===== config.mk =====
export PLATFORM = asap7
export DESIGN_NAME = sysid_regbank
export DESIGN_NICKNAME = d
export VERILOG_FILES = /design/src/rtl/sysid_pkg.sv /design/src/rtl/sysid_uptime_ctr.sv /design/src/rtl/sysid_regbank.sv
export SDC_FILE = /design/constraint.sdc
export NUM_CORES = 1
export LEC_CHECK = 0
export BUFFER_PORTS_ARGS = -buffer_cell BUFx2_ASAP7_75t_R
export CORE_UTILIZATION = 28
export CORNER = BC
export CTS_CLUSTER_SIZE = 20
export DETAILED_ROUTE_END_ITERATION = 8
export PLACE_DENSITY_LB_ADDON = 0.2
export SETUP_SLACK_MARGIN = 5.0
export SLEW_MARGIN = 20
export SYNTH_ARGS = -nofsm -noshare
export SYNTH_HDL_FRONTEND = slang
export SYNTH_SLANG_ARGS = --single-unit

===== constraint.sdc =====
# times in ps, capacitances in fF
create_clock -name clk -period 240 [get_ports clk]
set_input_delay 48 -clock clk [delete_from_list [all_inputs] [get_ports clk]]
set_output_delay 48 -clock clk [all_outputs]
set_load 5 [all_outputs]

===== src/rtl/sysid_pkg.sv =====
// Shared definitions for the system-identification register bank.
// Holds the word address map and the CONTROL register bit positions so the
// top level, the uptime counter and any software-facing test code agree on
// one set of constants.
package sysid_pkg;

    localparam logic [2:0] ADDR_ID      = 3'd0;
    localparam logic [2:0] ADDR_TS      = 3'd1;
    localparam logic [2:0] ADDR_VER     = 3'd2;
    localparam logic [2:0] ADDR_SCRATCH = 3'd3;
    localparam logic [2:0] ADDR_UP_LO   = 3'd4;
    localparam logic [2:0] ADDR_UP_HI   = 3'd5;
    localparam logic [2:0] ADDR_CTRL    = 3'd6;
    localparam logic [2:0] ADDR_CAPS    = 3'd7;

    localparam int CTRL_EN  = 0;
    localparam int CTRL_CLR = 1;

endpackage


===== src/rtl/sysid_uptime_ctr.sv =====
// Free-running uptime counter with a coherent high-word snapshot.
// Ports:
//   clk       - system clock
//   reset_n   - asynchronous active-low reset
//   en        - count enable (holds when low)
//   clr       - one-cycle clear, wins over en
//   snap      - latch count[UPTIME_W-1:32] into shadow_hi at this edge
//   count     - live counter value
//   shadow_hi - upper counter bits captured by the last snap
module sysid_uptime_ctr #(
    parameter int UPTIME_W = 48
) (
    input  logic                clk,
    input  logic                reset_n,
    input  logic                en,
    input  logic                clr,
    input  logic                snap,
    output logic [UPTIME_W-1:0] count,
    output logic [UPTIME_W-33:0] shadow_hi
);

    localparam logic [UPTIME_W-1:0] ONE = 1;

    // The snapshot uses the pre-increment count, the same value the low
    // word read returns at this edge, so LO/HI pairs are always coherent
    // even across a carry out of bit 31.
    always_ff @(posedge clk or negedge reset_n) begin
        if (!reset_n) begin
            count     <= '0;
            shadow_hi <= '0;
        end else begin
            if (snap) begin
                shadow_hi <= count[UPTIME_W-1:32];
            end
            if (clr) begin
                count <= '0;
            end else if (en) begin
                count <= count + ONE;
            end
        end
    end

endmodule


===== src/rtl/sysid_regbank.sv =====
// System-identification register bank (Avalon-MM slave).
// Word map: 0 SYSTEM_ID, 1 TIMESTAMP, 2 VERSION, 3 SCRATCH (RW, byte lanes),
// 4 UPTIME_LO (read also snapshots the high bits), 5 UPTIME_HI (snapshot),
// 6 CONTROL (bit0 en, bit1 clr pulse), 7 CAPS.
// Ports:
//   clk, reset_n          - clock and asynchronous active-low reset
//   address, read, write  - Avalon word address and strobes
//   byteenable, writedata - write lanes and data
//   readdata              - registered read data, held between reads
//   readdatavalid         - one-cycle pulse, fixed latency of one clock
//   uptime                - live counter for local hardware timestamping
module sysid_regbank
    import sysid_pkg::*;
#(
    parameter logic [31:0] SYSTEM_ID = 32'h0000_55C7,
    parameter logic [31:0] TIMESTAMP = 32'h0000_0000,
    parameter logic [31:0] VERSION   = 32'h0001_0000,
    parameter logic [31:0] CAPS      = 32'h0000_0000,
    parameter int          UPTIME_W  = 48
) (
    input  logic                clk,
    input  logic                reset_n,
    input  logic [2:0]          address,
    input  logic                read,
    input  logic                write,
    input  logic [3:0]          byteenable,
    input  logic [31:0]         writedata,
    output logic [31:0]         readdata,
    output logic                readdatavalid,
    output logic [UPTIME_W-1:0] uptime
);

    // The high-word snapshot path assumes at least one bit above 31 and at
    // most a 32-bit high word.
    generate
        if (UPTIME_W < 33 || UPTIME_W > 64) begin : g_bad_width
            $error("sysid_regbank: UPTIME_W must be in 33..64");
        end
    endgenerate

    logic [31:0]         scratch;
    logic                ctrl_en;
    logic [UPTIME_W-33:0] shadow_hi;
    logic [31:0]         hi_ext;
    logic [31:0]         rd_mux;
    logic                wr_ok;
    logic                ctr_clr;
    logic                ctr_snap;

    // A simultaneous read wins; the write is dropped entirely.
    assign wr_ok = write && !read;

    // CONTROL bits live in byte lane 0, so a clr only counts when that lane
    // is enabled.
    assign ctr_clr  = wr_ok && (address == ADDR_CTRL) && byteenable[0]
                      && writedata[CTRL_CLR];
    assign ctr_snap = read && (address == ADDR_UP_LO);

    sysid_uptime_ctr #(
        .UPTIME_W (UPTIME_W)
    ) u_ctr (
        .clk       (clk),
        .reset_n   (reset_n),
        .en        (ctrl_en),
        .clr       (ctr_clr),
        .snap      (ctr_snap),
        .count     (uptime),
        .shadow_hi (shadow_hi)
    );

    // Zero-extend the snapshot; written as a slice assignment so UPTIME_W
    // of 64 needs no zero-width replication.
    always_comb begin
        hi_ext                 = '0;
        hi_ext[UPTIME_W-33:0]  = shadow_hi;
    end

    always_comb begin
        rd_mux = '0;
        case (address)
            ADDR_ID:      rd_mux = SYSTEM_ID;
            ADDR_TS:      rd_mux = TIMESTAMP;
            ADDR_VER:     rd_mux = VERSION;
            ADDR_SCRATCH: rd_mux = scratch;
            ADDR_UP_LO:   rd_mux = uptime[31:0];
            ADDR_UP_HI:   rd_mux = hi_ext;
            ADDR_CTRL:    rd_mux[CTRL_EN] = ctrl_en;
            ADDR_CAPS:    rd_mux = CAPS;
            default:      rd_mux = '0;
        endcase
    end

    always_ff @(posedge clk or negedge reset_n) begin
        if (!reset_n) begin
            scratch <= '0;
            ctrl_en <= 1'b1;
        end else if (wr_ok) begin
            if (address == ADDR_SCRATCH) begin
                for (int i = 0; i < 4; i++) begin
                    if (byteenable[i]) begin
                        scratch[8*i +: 8] <= writedata[8*i +: 8];
                    end
                end
            end
            if (address == ADDR_CTRL && byteenable[0]) begin
                ctrl_en <= writedata[CTRL_EN];
            end
        end
    end

    // readdata only moves on an accepted read so it holds between pulses.
    always_ff @(posedge clk or negedge reset_n) begin
        if (!reset_n) begin
            readdata      <= '0;
            readdatavalid <= 1'b0;
        end else begin
            readdatavalid <= read;
            if (read) begin
                readdata <= rd_mux;
            end
        end
    end

endmodule


; After elaboration in Yosys (flattened, before gate mapping)
; Index checks and enable logic that the tools add are counted.
[classes]
addsub = 1
n_eq_ne = 7
n_mux = 4
n_reduce_logical = 15
[op_table]
columns = op, count
row1 = 31-bit one-hot mux with 5 select lines, 1
row2 = 48-bit 2-to-1 mux, 2
row3 = "48-bit by 1-bit adder with 48-bit output, second input constant", 1
row4 = "3-bit == test, second input constant", 4
row5 = 3-bit AND reduction, 4
row6 = "3-bit by 2-bit == test with 1-bit output, second input constant", 2
row7 = 1-bit logical AND, 6
row8 = 1-bit one-hot mux with 6 select lines, 1
row9 = "3-bit by 1-bit == test with 1-bit output, second input constant", 1
row10 = 3-bit logical NOT, 1
row11 = 3-bit OR reduction, 1
row12 = 2-bit AND reduction, 1
row13 = 2-bit nonzero test, 1
row14 = 1-bit logical NOT, 1
[totals]
ff_bits = 130
in_bits = 43
out_inout_bits = 81
wordCells = 36

; Logic depth before layout (Yosys ltp)
; Gate-level depths: netlist of the first run.
[depth]
word_depth = 6
mapped_depth = 8
depth_no_buf = 5

; Modules after synthesis
; A second synthesis of the first run with hierarchy kept.
[hier_totals]
cells_unflattened = 738
area_unflattened_um2 = 105.020
[by_module_without_submodules]
columns = mod, n_inst, cells_each, area_per_inst_um2, seq_area_each_um2
row1 = sysid_uptime_ctr, 1, 408, 55.419, 24.261
row2 = sysid_regbank, 1, 330, 49.601, 25.019

; Least setup slack after synthesis of the first run
; Ideal clock, no wire load.
[synth_path]
path_type = register to register
start = register u_ctr.count[0]
end = register u_ctr.count[43]
setup_time_ps = 5.9
arrival_time_ps = 231.6
t_required_ps = 234.1
setup_slack_ps = 2.5
stages_incl_launch_ff = 7
n_path_buf = 1
period_less_slack_ps = 237.5
path_cell_list = DFFASRHQNx1 OR3x2 OR4x1 OR5x1 BUFx6f OR4x1 OA211x2
[synth_between]
elab_chain_len = 3
[synth_rtl]
columns = item, line_no
row1 = from (decl), sysid_uptime_ctr.sv:18  ; output logic [UPTIME_W-1:0] count,
row2 = from (signal assigned), sysid_uptime_ctr.sv:38  ; count <= count + ONE;
row3 = 48-bit by 1-bit adder with 48-bit output, sysid_uptime_ctr.sv:38
row4 = 48-bit 2-to-1 mux, sysid_uptime_ctr.sv:37  ; end else if (en) begin
row5 = 48-bit 2-to-1 mux, sysid_uptime_ctr.sv:35  ; if (clr) begin
; Every way passes these cells. The select of a mux whose other input is x is not followed.
; A chain may end at the register's enable or synchronous reset.

; Worst setup path in the final report of the first run
[layout_path]
start = register u_ctr.count[19]
end = register u_ctr.count[28]
; Same word-level chain as after synthesis.

==> results of run 1 <==
## cells in the final DEF, fill, tap and decap left out, drive strengths merged, types with 31 or more instances in the layout
cell / n
AO21: 34
OA211: 31
DFFASRHQN: 130
NAND2: 46
OR4: 38
AND3: 32
TIEHI: 130
INV: 92
NOR2: 37
BUF: 247
## layer usage
metal	wire (um)	global-route usage [%]
M2	1042	17.52
M3	1215	14.65
M6	0	0
M5	91	2.273
M7	0	0
M4	174	2.218
## final cells by class
type                            instances  area (sq um)  area share, %
Clock buffer                           25         4.636          3.715
Clock inverter                          7        0.5395         0.4322
Inverter                               85         3.718          2.979
Multi-Input combinational cell        388         39.29          31.48
Sequential cell                       130         49.28          39.49
Tap cell                              136         3.966          3.178
Tie cell                              130         5.686          4.556
Timing Repair Buffer                  222         17.69          14.17
## critical path: stages (launching register included)
cell         delay [ps]
DFFASRHQNx1          43
OR4x2                40
OR4x1                29
OR5x1                44
BUFx3                22
XNOR2x2              21
AND2x2               14
## state kept, by name, indices dropped and copies added (netlist names)
name and flops:
u_ctr.shadow_hi 16, readdatavalid 1, scratch 32, ctrl_en 1, readdata 32, u_ctr.count 48
## stage by stage
stage | util, % | hold WS (ps) | instances
after floorplan | - | 22.21 | 774
after global placement | 34.67 | 39.49 | 1058
after detailed placement | 34.67 | 39.64 | 1058
after CTS | 36.91 | 5.899 | 1123
after global routing | 36.92 | 4.889 | 1123
final | 36.92 | 8.143 | 1123
## worst paths after layout
check | cells past startpoint | end | from | slack (ps)
worst max-delay path | 6 | u_ctr.count[28]$_DFFE_PN0P_ | u_ctr.count[19]$_DFFE_PN0P_ | 11
worst min-delay path | 2 | readdata[18]$_DFFE_PN0P_ | reset_n | 8
worst max register to register | 6 | u_ctr.count[28]$_DFFE_PN0P_ | u_ctr.count[19]$_DFFE_PN0P_ | 11
worst min register to register | 1 | readdata[19]$_DFFE_PN0P_ | readdata[19]$_DFFE_PN0P_ | 39
max in group asynchronous | 3 | readdata[1]$_DFFE_PN0P_ | reset_n | 164
min in group clk | 3 | scratch[4]$_DFFE_PN0P_ | writedata[4] | 8
## power by group
group,switching (mW),internal [mW]
registers,0.0939,0.810
logic,0.333,0.302
clock network,0.344,0.545
total,0.771,1.66
## cell families after synthesis
logic type	share of synthesized area, %
DFF	51.66
other	0.04585
xor gates and xnor gates	1.009
and+or+nand+nor	21.46
AOI/OAI and AO/OA	18.71
buffers and inverters	7.122
## timing repair
| action | CTS | global route |
|---|---|---|
| setup endpoints to repair | 0 | 1 |
| hold endpoints to repair | 47 | 0 |
| resized for setup | 0 | 1 |
| hold buffers | 33 | 0 |
==> results_dict.tcl, run 1 <==
set metrics [dict create \
    status "finished, final reports clean" \
    slew-limit-headroom_pct 69.01 \
    syn_area_sq_um 95.40 \
    yosys.area.top_type "DFFASRHQNx1" \
    peakVddDrop_v 0.006081 \
    die_area_sq_um 418.5 \
    drc 0 \
    grt_pass1_vias 6648 \
    place.gp.congestion 0.5834 \
    hold_viol_final 0 \
    coreArea_sq_um 338.1 \
    report.final.slew_viol_count 0 \
    hpwlAfterDp_um 1941 \
    wirelength_um 2524 \
    setup_viol 0 \
    grt_overflow 0 \
    rsz0062_at_grt "false" \
    grt_use_total_pct 7.480 \
    hold_path_class "in -> async" \
    postCtsSetupRepairBufs 0 \
    io_pins 124 \
    fin_tns_setup_ps 0 \
    portBuffers 123 \
    syn2layout_area_growth_pct 30.83 \
    drtAntennaViolNets 0 \
    vias_per_cell 6.607 \
    place_ws_ps 15.00 \
    die_h_um 20.46 \
    yosysMostFrequentCell "DFFASRHQNx1" \
    grt_max_degree 45 \
    die_w_um 20.46 \
    finClkSkew_ps 3.999 \
    final_area_sq_um 124.8 \
    drive_above_1_share_pct 37.99 \
    synth_cells 645 \
    critPathMaxFanout 5 \
    yosysWarnings 1 \
    start_util_pct 28.22 \
    synthArstFlopShare_pct 100.0 \
    timing.final.ws_setup_ps 11.47 \
    critPathArrivalTime_ps 277 \
    clk_latency_ps 64 \
    ys.flop_type "DFFASRHQNx1" \
    critPathLaunchType "flip-flop" \
    drt_pass1_iterations 4 \
    clockBufferDepth 2 \
    fillers 1737 \
    syn_area_per_cell_sq_um 0.1479 \
    yosysUniqueCellTypes 27 \
    synth.top_cells.by_area "DFFASRHQNx1 52%, NAND2x1 4.2%, OR4x1 4.1%, INVx1 3.9%, OA211x2 3.8%" \
    htree_levels 4 \
    grt_pass1_wl_um 3763 \
    clock_tree.root_cell "BUFx4" \
    yosys.area.top_type_share_pct 51.66 \
    cts.clk_slew.worst_paths_ps 12 \
    ys_seq_elements 130 \
    end_kind "flip-flop" \
    finalCriticalPeriod_ps 228.5 \
    cap_violations 0 \
    vias 7420 \
    power_density_mw_per_mm2 19450 \
    p_total_mw 2.428 \
    numCtsBuffers 17 \
    fin_crit_sh_pct 95.22 \
    cts_tree "done" \
    fp-row-count 68 \
    ys_seq_area_share_pct 51.66 \
    p_leak_nw 63.41 \
    synth_commonest_cells "130 x DFFASRHQNx1, 85 x INVx1, 46 x NAND2x1" \
    n_antenna_cell 0 \
    worstMarginPinSlew_ps 99.18 \
    first_iter_violations 149 \
    fmax_ghz 4.376 \
    numClockSinks 130 \
    final_nets 1017 \
    crit_type "reg -> reg" \
    worst_ep_required_time_ps 288 \
    routedWlPerCell_um 2.248 \
    placed_cell_area_sq_um 117.2 \
]
(Power assumes the default switching activity.)
==> run 2, diff against run 1 <==
--- a/config.mk
+++ b/config.mk
@@ -5,9 +5,11 @@
 export SDC_FILE = /design/constraint.sdc
 export NUM_CORES = 1
 export LEC_CHECK = 0
+export ABC_AREA = 1
 export BUFFER_PORTS_ARGS = -buffer_cell BUFx2_ASAP7_75t_R
 export CORE_UTILIZATION = 28
 export CORNER = BC
+export CTS_CLUSTER_DIAMETER = 15
 export CTS_CLUSTER_SIZE = 20
 export DETAILED_ROUTE_END_ITERATION = 8
 export PLACE_DENSITY_LB_ADDON = 0.2
==> constraint.sdc (replaced) <==
# times in ps, capacitances in fF
create_clock -name clk -period 240 [get_ports clk]
set_input_delay 0 -clock clk [delete_from_list [all_inputs] [get_ports clk]]
set_output_delay 0 -clock clk [all_outputs]
set_load 5 [all_outputs]
==> results_dict.tcl, run 2 <==
set metrics [dict create \
    hpwlAfterDp_um 2267 \
    mostFrequentLayoutCells "309 x BUFx2, 151 x NOR2x1, 130 x INVx1, 130 x DFFASRHQNx1, 130 x TIEHIx1" \
    htree_levels 4 \
    clock_tree.root_cell "BUFx4" \
    portBuffers 123 \
    hold_path_class "in -> reg" \
    final_util_pct 38.09 \
    grt_pass1_vias 8090 \
    die_area_sq_um 471.8 \
    yosysWarnings 1 \
    power_density_mw_per_mm2 17760 \
    finalCriticalPeriod_ps 217.4 \
    yosys.area.top_type_share_pct 45.25 \
    ys.flop_type "DFFASRHQNx1" \
    wirelength_um 3027 \
    vias_per_cell 6.187 \
    fin_crit_sh_pct 90.60 \
    yosysUniqueCellTypes 33 \
    reg_top3 "u_ctr.count x48, readdata x32, scratch x32" \
    cts.clk_slew.worst_paths_ps 14 \
    fmax_ghz 4.599 \
    reg2reg_from "u_ctr.count[9]$_DFFE_PN0P_" \
    yosysMostFrequentCell "NOR2x1" \
    reg2reg_depth 8 \
    die_w_um 21.72 \
    n_antenna_cell 0 \
    drive_above_1_share_pct 36.62 \
    grt_use_total_pct 7.840 \
    syn_area_sq_um 108.9 \
    ys_seq_area_share_pct 45.25 \
    place.gp.congestion 0.5645 \
    synth.top_cells.by_area "DFFASRHQNx1 45%, NOR2x1 12%, NAND2x1 5.5%, INVx1 5.2%, AO21x1 5.0%" \
    cp-startpoint "u_ctr.count[9]$_DFFE_PN0P_" \
    drtAntennaViolNets 0 \
    placed_cell_area_sq_um 126.6 \
    ys_seq_elements 130 \
    clockBufferDepth 2 \
    peakVddDrop_v 0.005789 \
    hold_viol_final 0 \
    syn_area_per_cell_sq_um 0.1377 \
    grt_overflow 0 \
    crit_type "reg -> reg" \
    routedWlPerCell_um 2.175 \
    coreArea_sq_um 382.1 \
    layoutNonFillerInstCount 1392 \
    endpoint "u_ctr.count[31]$_DFFE_PN0P_" \
    io_pins 124 \
    largest_register "u_ctr.count" \
    yosys.area.top_type "DFFASRHQNx1" \
    fp-row-count 72 \
    cts_tree "done" \
    first_iter_violations 155 \
    ff2ff_setup_slack_ps 23 \
    slew-limit-headroom_pct 62.27 \
    final_nets 1278 \
    vias 8612 \
    largest_register_ffs 48 \
    worstMarginPinSlew_ps 120.7 \
    die_h_um 21.72 \
    drc 0 \
    end_kind "flip-flop" \
    setup_viol 0 \
    final_common_cell "BUFx2" \
    start_util_pct 28.50 \
    critPathMaxFanout 7 \
    worst_ep_required_time_ps 288 \
    clk_latency_ps 64 \
    rr_endpoint "u_ctr.count[31]$_DFFE_PN0P_" \
    numCtsBuffers 17 \
    report.final.slew_viol_count 0 \
    fin_tns_setup_ps 0 \
    synth_commonest_cells "151 x NOR2x1, 130 x DFFASRHQNx1, 130 x INVx1" \
    status "finished, final reports clean" \
    critPathLaunchType "flip-flop" \
    fillers 1960 \
    synth_cells 791 \
    critPathArrivalTime_ps 266 \
    numClockSinks 130 \
    p_leak_nw 70.02 \
    finClkSkew_ps 4.060 \
    cap_violations 0 \
    final_area_sq_um 145.6 \
    grt_pass1_wl_um 4582 \
    dpl.cell_count 1173 \
    grt_max_degree 39 \
    synthArstFlopShare_pct 100.0 \
    rsz0062_at_grt "false" \
    drt_pass1_iterations 4 \
    syn2layout_area_growth_pct 33.64 \
]
[run 2: cell families after synthesis]
| logic type | share of synthesized area (%) |
|---|---|
| DFF | 45.25 |
| and+or+nand+nor | 28.85 |
| AOI/OAI and AO/OA | 17.60 |
| other | 0.04016 |
| buffers and inverters | 8.260 |
[run 2: area by class of cell]
type / instances / area, sq um / share of cell area, %
inverter: 136 / 6.051 / 4.157
sequential: 130 / 49.28 / 33.86
timing repair buffer: 327 / 24.39 / 16.76
clock inverter: 12 / 1.341 / 0.9216
clock buffer: 20 / 4.010 / 2.755
tie: 130 / 5.686 / 3.907
multi-input combinational: 493 / 50.59 / 34.76
tap: 144 / 4.199 / 2.885
[run 2: worst min-delay path by stage]
| stage | from | end | slack, ps | depth (start not counted) |
|---|---|---|---|---|
| after floorplan | reset_n | ctrl_en$_DFFE_PN1P_ | -26 | 0 |
| after global placement | reset_n | scratch[22]$_DFFE_PN0P_ | 9 | 1 |
| after detailed placement | reset_n | scratch[22]$_DFFE_PN0P_ | 8 | 1 |
| after CTS | byteenable[2] | scratch[17]$_DFFE_PN0P_ | 0.2 | 4 |
| after global routing | byteenable[2] | scratch[17]$_DFFE_PN0P_ | 0.7 | 4 |
| final | byteenable[2] | scratch[17]$_DFFE_PN0P_ | 2 | 4 |
[run 2: metrics by stage]
step / worst slack [ps] / hold slack, ps / power [mW]
2_1_floorplan: 46.11 / -25.79 / 1.436
3_5_place_dp: 27.69 / 8.276 / 1.600
6_report: 22.56 / 1.903 / 2.584
4_1_cts: 23.42 / 0.2107 / 2.600
3_3_place_gp: 30.98 / 9.039 / 1.599
5_1_grt: 10.65 / 0.7444 / 2.675
[run 2: repair_timing]
item / 4_1_cts / 5_1_grt
resized for setup: 0 / 0
hold endpoints to repair: 201 / 1
setup buffers: 0 / 0
hold buffers: 186 / 1
[run 2: where the power goes]
| part | leakage (nW) | internal (mW) | switching (mW) |
|---|---|---|---|
| clock network | 4.69 | 0.502 | 0.390 |
| logic | 50.7 | 0.340 | 0.427 |
| registers | 14.7 | 0.792 | 0.133 |
[run 2: worst max-delay path, cell delays in order (launching register included)]
cell,delay (ps)
DFFASRHQNx1,61
NOR2x2,19
NAND2x2,16
NOR2x2,16
NAND2x2,14
NOR2x2,20
NAND2x2,24
NOR2x2,15
NOR2x1,10
[run 2: metal layers]
layer / routed length, um / up-vias / global-route usage [%]
M1: - / 3278 / -
M2: 1276 / 4865 / 18.69
M3: 1467 / 385 / 15.41
M4: 208 / 84 / 2.281
M5: 75 / 0 / 1.930
M6: 0 / 0 / 0
M7: 0 / - / 0
==> run 3, diff against run 2 <==
--- a/config.mk
+++ b/config.mk
@@ -12,6 +12,7 @@
 export CTS_CLUSTER_DIAMETER = 15
 export CTS_CLUSTER_SIZE = 20
 export DETAILED_ROUTE_END_ITERATION = 8
+export HOLD_SLACK_MARGIN = 2.0
 export PLACE_DENSITY_LB_ADDON = 0.2
 export SETUP_SLACK_MARGIN = 5.0
 export SLEW_MARGIN = 20
==> results_dict.tcl, run 3 (synthesis gave the netlist of run 2 again) <==
set metrics [dict create \
    syn2layout_area_growth_pct 34.51 \
    io_pins 124 \
    worst_ep_required_time_ps 288 \
    finalCriticalPeriod_ps 217.9 \
    drt_pass1_iterations 4 \
    reg_top3 "u_ctr.count x48, readdata x32, scratch x32" \
    drc 0 \
    cts_tree "done" \
    cpPeakStageDelay_ps 62 \
    critical_path.cell_chain "NOR2x2 > NAND2x2 > NOR2x2 > NAND2x2 > NOR2x2 > NAND2x2 > NOR2x2 > NOR2x1" \
    largest_register_ffs 48 \
    vias_per_cell 6.147 \
    numCtsBuffers 17 \
    clockBufferDepth 2 \
    worstMarginPinSlew_ps 120.8 \
    grt_pass1_vias 8162 \
    slew-limit-headroom_pct 62.24 \
    start_util_pct 28.50 \
    crit_type "reg -> reg" \
    setup_viol 0 \
    cap_violations 0 \
    fin_tns_setup_ps 0 \
    mostFrequentLayoutCells "322 x BUFx2, 151 x NOR2x1, 130 x INVx1, 130 x DFFASRHQNx1, 130 x TIEHIx1" \
    cts.clk_slew.worst_paths_ps 14 \
    post_cts_resize_count 0 \
    n_antenna_cell 0 \
    fmax_ghz 4.589 \
    grt_use_total_pct 7.889 \
    vias 8637 \
    critPathSlowestCell "DFFASRHQNx1" \
    drive_above_1_share_pct 37.27 \
    largest_register "u_ctr.count" \
    critPathLaunchType "flip-flop" \
    coreArea_sq_um 382.1 \
    wirelength_um 3043 \
    place.gp.congestion 0.5645 \
    rsz0062_at_grt "false" \
    grt_overflow 0 \
    critPathArrivalTime_ps 266 \
    cp_common_cell "NOR2x2" \
    layoutNonFillerInstCount 1405 \
    die_w_um 21.72 \
    critPathMaxFanout 7 \
    first_iter_violations 156 \
    clock_tree.root_cell "BUFx4" \
    peakVddDrop_v 0.005782 \
    hold_viol_final 0 \
    end_kind "flip-flop" \
    routedWlPerCell_um 2.166 \
    report.final.slew_viol_count 0 \
    hold_path_class "in -> reg" \
    grt_pass1_wl_um 4614 \
    status "finished, final reports clean" \
    drtAntennaViolNets 0 \
    p_leak_nw 70.62 \
    numClockSinks 130 \
    power_density_mw_per_mm2 17780 \
    cp_top_family "simple AND/OR/NAND/NOR gates" \
    hpwlAfterDp_um 2267 \
    hold_buffers 199 \
    fp-row-count 72 \
    clk_latency_ps 64 \
    place_ws_ps 27.69 \
    final_common_cell "BUFx2" \
    portBuffers 123 \
    path_buf_inv 0 \
    die_h_um 21.72 \
    dpl.cell_count 1173 \
    postCtsSetupRepairBufs 0 \
    finClkSkew_ps 4.013 \
    htree_levels 4 \
    fin_crit_sh_pct 90.80 \
    final_nets 1291 \
    timing.final.ws_setup_ps 22.08 \
    die_area_sq_um 471.8 \
    grt_max_degree 39 \
]
## run 3: cell types whose count changed in the layout (fill, tap and decap cells not counted), sizes merged
| cell | change |
|---|---|
| BUF | +13 |
## run 3: stage by stage
step,utilization (%),hold WS (ps),instance area [sq um],total power [mW]
6_report,38.34,4.543,146.5,2.605
3_3_place_gp,33.12,9.039,126.6,1.599
2_1_floorplan,-,-25.79,114.6,1.436
5_1_grt,38.34,3.336,146.5,2.697
4_1_cts,38.32,2.003,146.4,2.621
3_5_place_dp,33.12,8.276,126.6,1.600
## run 3: metal layers
metal,up-vias,track usage [%],wire length [um],share of wire [%]
M1,3304,-,-,-
M2,4890,18.72,1277,42
M3,360,15.57,1480,49
M4,83,2.298,209,6.9
M5,0,1.947,76,2.5
M6,0,0,0,0
M7,-,0,0,0
## run 3: worst paths after layout
check / from / slack, ps / cells after the start / endpoint
hold reg to reg: readdata[1]$_DFFE_PN0P_ / 40 / 1 / readdata[1]$_DFFE_PN0P_
setup reg to reg: u_ctr.count[9]$_DFFE_PN0P_ / 22 / 8 / u_ctr.count[31]$_DFFE_PN0P_
max in group asynchronous: reset_n / 133 / 8 / readdata[12]$_DFFE_PN0P_
hold / removal: address[0] / 5 / 7 / readdata[16]$_DFFE_PN0P_
setup / recovery: u_ctr.count[9]$_DFFE_PN0P_ / 22 / 8 / u_ctr.count[31]$_DFFE_PN0P_
min in group asynchronous: reset_n / 14 / 7 / scratch[25]$_DFFE_PN0P_
## run 3: worst min-delay path: cells and delay by family
kind	cells	cell delay [ps]
buffers and inverters	4	49
AOI/OAI and AO/OA	1	15
and+or+nand+nor	2	16
## run 3: layout make-up
class,count,area [sq um]
flip-flops and latches,130,49.28
repair buffers,340,25.34
inverters,136,6.051
clock inverters,12,1.341
fillers,1977,235.6
well taps,144,4.199
multi-input cells,493,50.59
tie cells,130,5.686
clock buffers,20,4.010
## run 3: power breakdown
| part | switching, mW | internal [mW] | leakage [nW] |
|---|---|---|---|
| combinational | 0.433 | 0.356 | 51.3 |
| sequential | 0.132 | 0.792 | 14.7 |
| clock | 0.389 | 0.502 | 4.69 |
| total | 0.955 | 1.65 | 70.6 |
